===== src/rtl/fwd_pkg.sv =====
// Shared encodings for the ID-stage forwarding / load-use hazard unit.
package fwd_pkg;

    localparam logic [1:0] FWD_RF    = 2'b00;
    localparam logic [1:0] FWD_EXMEM = 2'b01;
    localparam logic [1:0] FWD_MEMWB = 2'b10;

    // Control half of a shadow entry; the id field is added by the user so it can follow REG_AW.
    typedef struct packed {
        logic v;
        logic wr_en;
        logic spec;
        logic ld;
    } shadow_ctrl_t;

    localparam int ENTRY_CTRL_W = $bits(shadow_ctrl_t);

    // The younger producer (EX) must win over MEM.
    function automatic logic [1:0] fwd_pick(input logic ex_hit, input logic mem_hit);
        if (ex_hit) return FWD_EXMEM;
        if (mem_hit) return FWD_MEMWB;
        return FWD_RF;
    endfunction

endpackage


===== src/rtl/fwd_match.sv =====
// Compares one source operand against one shadow entry; GPR and special ids never alias.
module fwd_match #(
    parameter int REG_AW = 3
) (
    input  logic              ent_v,
    input  logic              ent_wr_en,
    input  logic              ent_spec,
    input  logic [REG_AW-1:0] ent_id,
    input  logic              src_rd,
    input  logic              src_spec,
    input  logic [REG_AW-1:0] src_id,
    output logic              hit
);

    assign hit = ent_v && ent_wr_en && src_rd && (ent_spec == src_spec) && (ent_id == src_id);

endmodule


===== src/rtl/fwd_hazard_unit.sv =====
// ID-stage forwarding select and load-use hazard unit with its own EX/MEM/WB destination shadow.
// Optional saturating perf counters are built when FWD_HAZARD_PERF_EN is defined.
module fwd_hazard_unit
    import fwd_pkg::*;
#(
    parameter int REG_AW  = 3,
    parameter int NUM_SRC = 3
) (
    input  logic                                  clk,
    input  logic                                  rst,
    input  logic                                  id_valid,
    input  logic [NUM_SRC*REG_AW-1:0]             id_src_id,
    input  logic [NUM_SRC-1:0]                    id_src_rd,
    input  logic [NUM_SRC-1:0]                    id_src_spec,
    input  logic                                  id_wr_en,
    input  logic [REG_AW-1:0]                     id_wr_id,
    input  logic                                  id_wr_spec,
    input  logic                                  id_is_load,
    input  logic                                  mem_busy,
    input  logic                                  flush,
    output logic                                  stall,
    output logic                                  bubble,
    output logic [2*NUM_SRC-1:0]                  fwd_sel,
    output logic [3*(ENTRY_CTRL_W+REG_AW)-1:0]    shadow_state
`ifdef FWD_HAZARD_PERF_EN
    ,
    output logic [31:0]                           perf_stall_cnt,
    output logic [31:0]                           perf_fwd_cnt
`endif
);

    typedef struct packed {
        shadow_ctrl_t      ctrl;
        logic [REG_AW-1:0] id;
    } entry_t;

    entry_t               ex_q;
    entry_t               mem_q;
    entry_t               wb_q;
    entry_t               id_entry;
    logic [NUM_SRC-1:0]   ex_hit;
    logic [NUM_SRC-1:0]   mem_hit;
    logic [2*NUM_SRC-1:0] next_sel;
    logic                 hazard;

    for (genvar k = 0; k < NUM_SRC; k++) begin : g_src
        fwd_match #(.REG_AW(REG_AW)) u_ex_match (
            .ent_v     (ex_q.ctrl.v),
            .ent_wr_en (ex_q.ctrl.wr_en),
            .ent_spec  (ex_q.ctrl.spec),
            .ent_id    (ex_q.id),
            .src_rd    (id_src_rd[k]),
            .src_spec  (id_src_spec[k]),
            .src_id    (id_src_id[k*REG_AW +: REG_AW]),
            .hit       (ex_hit[k])
        );
        fwd_match #(.REG_AW(REG_AW)) u_mem_match (
            .ent_v     (mem_q.ctrl.v),
            .ent_wr_en (mem_q.ctrl.wr_en),
            .ent_spec  (mem_q.ctrl.spec),
            .ent_id    (mem_q.id),
            .src_rd    (id_src_rd[k]),
            .src_spec  (id_src_spec[k]),
            .src_id    (id_src_id[k*REG_AW +: REG_AW]),
            .hit       (mem_hit[k])
        );
        assign next_sel[2*k +: 2] = fwd_pick(ex_hit[k], mem_hit[k]);
    end

    always_comb begin
        id_entry            = '0;
        id_entry.ctrl.v     = id_valid;
        id_entry.ctrl.wr_en = id_wr_en;
        id_entry.ctrl.spec  = id_wr_spec;
        id_entry.ctrl.ld    = id_is_load;
        id_entry.id         = id_wr_id;
    end

    // A load still in EX cannot forward yet; the consumer waits one cycle and then picks it up from MEM.
    assign hazard = id_valid && !flush && ex_q.ctrl.ld && (|ex_hit);
    assign stall  = hazard || mem_busy;
    assign bubble = hazard && !mem_busy;

    assign shadow_state = {wb_q, mem_q, ex_q};

    // mem_busy freezes everything, including a pending flush, which the caller re-presents later.
    always_ff @(posedge clk or negedge rst) begin
        if (!rst) begin
            ex_q    <= '0;
            mem_q   <= '0;
            wb_q    <= '0;
            fwd_sel <= {NUM_SRC{FWD_RF}};
        end else if (!mem_busy) begin
            wb_q  <= mem_q;
            mem_q <= ex_q;
            if (flush || hazard) begin
                ex_q    <= '0;
                fwd_sel <= {NUM_SRC{FWD_RF}};
            end else begin
                ex_q    <= id_entry;
                fwd_sel <= next_sel;
            end
        end
    end

`ifdef FWD_HAZARD_PERF_EN
    always_ff @(posedge clk or negedge rst) begin
        if (!rst) begin
            perf_stall_cnt <= '0;
            perf_fwd_cnt   <= '0;
        end else begin
            if (bubble && (perf_stall_cnt != '1))
                perf_stall_cnt <= perf_stall_cnt + 32'd1;
            if (!mem_busy && !flush && !hazard && (|next_sel) && (perf_fwd_cnt != '1))
                perf_fwd_cnt <= perf_fwd_cnt + 32'd1;
        end
    end
`endif

endmodule


===== config.mk =====
export PLATFORM = ihp-sg13g2
export DESIGN_NAME = fwd_hazard_unit
export DESIGN_NICKNAME = d
export VERILOG_FILES = /design/src/rtl/fwd_pkg.sv /design/src/rtl/fwd_match.sv /design/src/rtl/fwd_hazard_unit.sv
export SDC_FILE = /design/constraint.sdc
export NUM_CORES = 1
export LEC_CHECK = 0
export BUFFER_PORTS_ARGS = -buffer_cell sg13g2_buf_4
export CAP_MARGIN = 20
export CORE_MARGIN = 24
export CORE_UTILIZATION = 30
export DETAILED_ROUTE_END_ITERATION = 6
export PLACE_DENSITY = 0.61
export RECOVER_POWER = 50
export SYNTH_ARGS = -nofsm -noshare
export SYNTH_HDL_FRONTEND = slang
export SYNTH_HIERARCHICAL = 1
export SYNTH_SLANG_ARGS = --single-unit

===== constraint.sdc =====
create_clock -name clk -period 2 [get_ports clk]
set_input_delay 0.4 -clock clk [delete_from_list [all_inputs] [get_ports clk]]
set_output_delay 0.4 -clock clk [all_outputs]
set_load 0.03 [all_outputs]

==> results by group <==
Outcome
  • Result of the run: completed

Floorplan
  • Horiz. Die Dim: 141.5 um
  • Initial core utilization: 31.06%
  • Placeable core region: 0.008448 mm^2
  • Number of tapcells: 0
  • Die outline area: 0.02003 mm^2
  • Die outline height: 141.5 um
  • I/O pin count: 55
  • Standard-cell rows: 24

Critical path
  • Worst Setup End Kind: output pin
  • Cell chain of the critical path: xnor2_1 -> nand4_1 -> nor4_2 -> nor3_1 -> nor3_2 -> and2_1 -> buf_4
  • R2R setup slack: 0.50 ns
  • Register-to-Register Path Depth: 8
  • Cell type of the slowest stage on the worst timing path: dfrbpq_2
  • Levels on crit path: 7
  • Capturing point of the worst reg2reg path: fwd_sel[0]
  • Number of buffer and inverter stages on the critical path: 1
  • Worst stage delay on the critical path: 0.24 ns
  • Kind of start point of the critical path: flip-flop
  • Kind of cell with the highest combined delay on the critical path: simple AND/OR/NAND/NOR gates
  • Required time at the endpoint of the critical path: 1.60 ns
  • Start of the worst register-to-register path: shadow_state[0]
  • Startpoint-to-endpoint class of the critical path: flip-flop to output pin
  • End point of the critical path: bubble
  • CP Data Arrival Time: 1.39 ns
  • Start point of the critical path: shadow_state[0]
  • Highest net fanout along the worst path: 6

Detailed routing
  • Final routed DRC violation total: 0
  • WL final: 6235 um
  • Vias per Instance: 5.772
  • Total vias in the final route: 1137
  • Starting DRC count in detailed routing: 48
  • Count of nets left with antenna violations after detail routing: 0
  • Metal4 WL post-DR: 13 um
  • Highest layer used for signal routing: Metal5
  • Average wire per standard cell: 31.65 um
  • Detailed-routing wirelength on Metal2: 3217 um
  • Metal3 routed WL: 2998 um
  • Number of iterations in the first detailed-routing pass: 4

Global routing
  • GRT Overall Usage: 4.531%
  • Total gr overflow: 0
  • Antenna violations before repair: 0
  • First-pass GRT wire length: 9345 um
  • Pin count of the biggest net entering global routing: 9
  • Number of global-route vias before repair: 1347

Final layout
  • Most used cells in the layout excluding fill and tap cells: 45 x buf_4, 26 x dfrbpq_1, 24 x buf_1
  • Final standard cell count with taps included and fillers excluded: 197
  • Most common cell after layout, fill and taps aside: buf_4
  • Number of antenna repair diodes: 0
  • Sequential Area: 0.001325 mm^2
  • Proportion of layout cells with a drive suffix above 1: 28.93%
  • Multi-input gate area: 0.001236 mm^2
  • Nets@finish: 224
  • Area overhead of the layout relative to synthesis: 29.88%
  • Number of inserted filler cells in the final layout: 540

Synth
  • Gate count after technology mapping: 131
  • Synth Cell Area: 0.002624 mm^2
  • Share of Yosys cell area claimed by the top area cell type: 50.41%
  • Proportion of synthesized chip area in sequential cells: 50.41%
  • Post-Syn Area per Cell: 20.03 um^2
  • Most area-consuming cells after synthesis: dfrbpq_1 50%, xor2_1 10%, mux2_1 9.0%, nor4_2 5.0%, o21ai_1 4.5%
  • Distinct cells, synth: 20
  • Synthesized flop and latch total: 27
  • Leading area contributor after synthesis: dfrbpq_1
  • Synthesized net count: 157
  • Total number of yosys warnings: 9

STA
  • Transition at the pin with the smallest max-transition slack: 0.2283 ns
  • Post-layout min period: 1.785 ns
  • Setup repair after global routing missed its margin: no
  • FMAX: 560.2 MHz
  • Pins over their fanout limit: 0
  • Pins Over Slew Limit: 0
  • Sum Neg Setup Slack: 0 ns
  • Clock Skews: 0.003698 ns
  • Number of hold violations in the final report: 0
  • Post-route clock period utilization: 89.25%
  • Final Setup Violations: 0
  • Relative max-transition margin: 90.89%
  • Hold_ws: 0.3030 ns

Power and ir drop
  • Pleak: 332.5 nW
  • Reported net switching power: 0.2618 mW
  • Fraction of power consumed by sequential logic: 65.9%
  • Share of total power consumed by net switching: 20.99%
  • PwrDens: 366.0 mW/mm^2
  • Clock share of power: 17.0%
  • Worst vdd ir: 2520 uV
  • Power Internal: 0.9850 mW
  • Final Power: 1.247 mW
  • Logic gate share of total power: 17.0%

CTS
  • Number of H-tree branching levels: 2
  • Clock-pin slew on the worst setup and hold paths: 0.05 ns
  • CTS sink count: 27
  • Number of CTS-inserted buffers: 5
  • Clock latency on the worst-skew pair: 0.20 ns
  • Maximum count of clock buffers along a single path: 2
  • Root Buffer: buf_4
  • Post-CTS Setup Repair Bufs: 0
  • TritonCTS clock tree: built

Run
  • Reported max-cap violation count: 0

Worst hold path
  • Worst Hold Class: flip-flop to flip-flop

Placed design
  • Port-buffer cells: 54
  • Post-Place Cells: 191
  • Routability congestion estimate: 0.5336
  • HPWL reported at the end of detailed placement: 5209 um
-- kinds of logic (layout without fill, tap and decap cells) --
group / Yosys count / count (layout) / share of synthesized area (%)
and+or+nand+nor: 47 / 47 / 19.57
DFF: 27 / 27 / 50.41
xor gates and xnor gates: 24 / 24 / 13.28
muxes: 14 / 14 / 9.751
AOI/OAI and AO/OA: 13 / 13 / 4.495
buffers and inverters: 6 / 72 / 2.490
-- synthesized netlist by cell type (all sizes together) --
cell	count
and2	1
buf	5
dfrbpq	27
inv	1
mux2	14
nand2	17
nand3	3
nand3b	7
nand4	6
nor2	4
nor3	2
nor4	6
o21ai	13
or2	1
xnor2	6
xor2	18
-- how the worst min path moves through the flow --
stage | startpoint | to | slack, ns | depth (start not counted)
2_1_floorplan | fwd_sel[0] | fwd_sel[0] | 0.36 | 2
4_1_cts | fwd_sel[4] | fwd_sel[4] | 0.30 | 2
6_report | fwd_sel[4] | fwd_sel[4] | 0.30 | 2
5_1_grt | fwd_sel[3] | fwd_sel[3] | 0.32 | 2
3_5_place_dp | fwd_sel[4] | fwd_sel[4] | 0.29 | 2
3_3_place_gp | fwd_sel[4] | fwd_sel[4] | 0.29 | 2
-- stage by stage --
stage / utilization (%) / worst slack (ns) / cell area [um^2]
after floorplan: - / 0.3023 / 2624
after global placement: 40.59 / 0.2508 / 3429
after detailed placement: 40.59 / 0.2232 / 3429
after global routing: 40.34 / 0.07473 / 3407
final: 40.34 / 0.2149 / 3407
after CTS: 41.52 / 0.1304 / 3507
-- registers in the layout, indices dropped and copies added, names as in the netlist --
signal        cells
fwd_sel           6
shadow_state     21
-- final cells by class --
class | count | area share (%)
flip-flops and latches | 27 | 38.87
multi-input cells | 98 | 36.26
repair buffers | 65 | 22.42
clock buffers | 5 | 2.130
clock inverters | 1 | 0.1597
inverters | 1 | 0.1597
-- power by group through the flow --
stage	logic [mW]	registers [mW]	clock network (mW)
2_1_floorplan	0.0766	0.864	0
3_3_place_gp	0.228	0.834	0
3_5_place_dp	0.228	0.834	0
4_1_cts	0.229	0.824	0.219
5_1_grt	0.229	0.828	0.245
6_report	0.212	0.822	0.213
-- metal layers --
| layer | up-vias | global-route usage [%] |
|---|---|---|
| Metal1 | 613 | - |
| Metal2 | 514 | 10.36 |
| Metal3 | 8 | 8.000 |
| Metal4 | 2 | 0 |
| Metal5 | - | 0 |
-- worst min-delay path: cells and delay by family (launching register included) --
kind	cells	cell delay [ns]
flops	1	0.19
compound gates	1	0.04
simple gates	1	0.04
-- timing repair --
action	in CTS	in global routing
hold buffers	0	0
resized for setup	0	1
endpoints found under the setup margin	0	1
(Power assumes the default switching activity.)
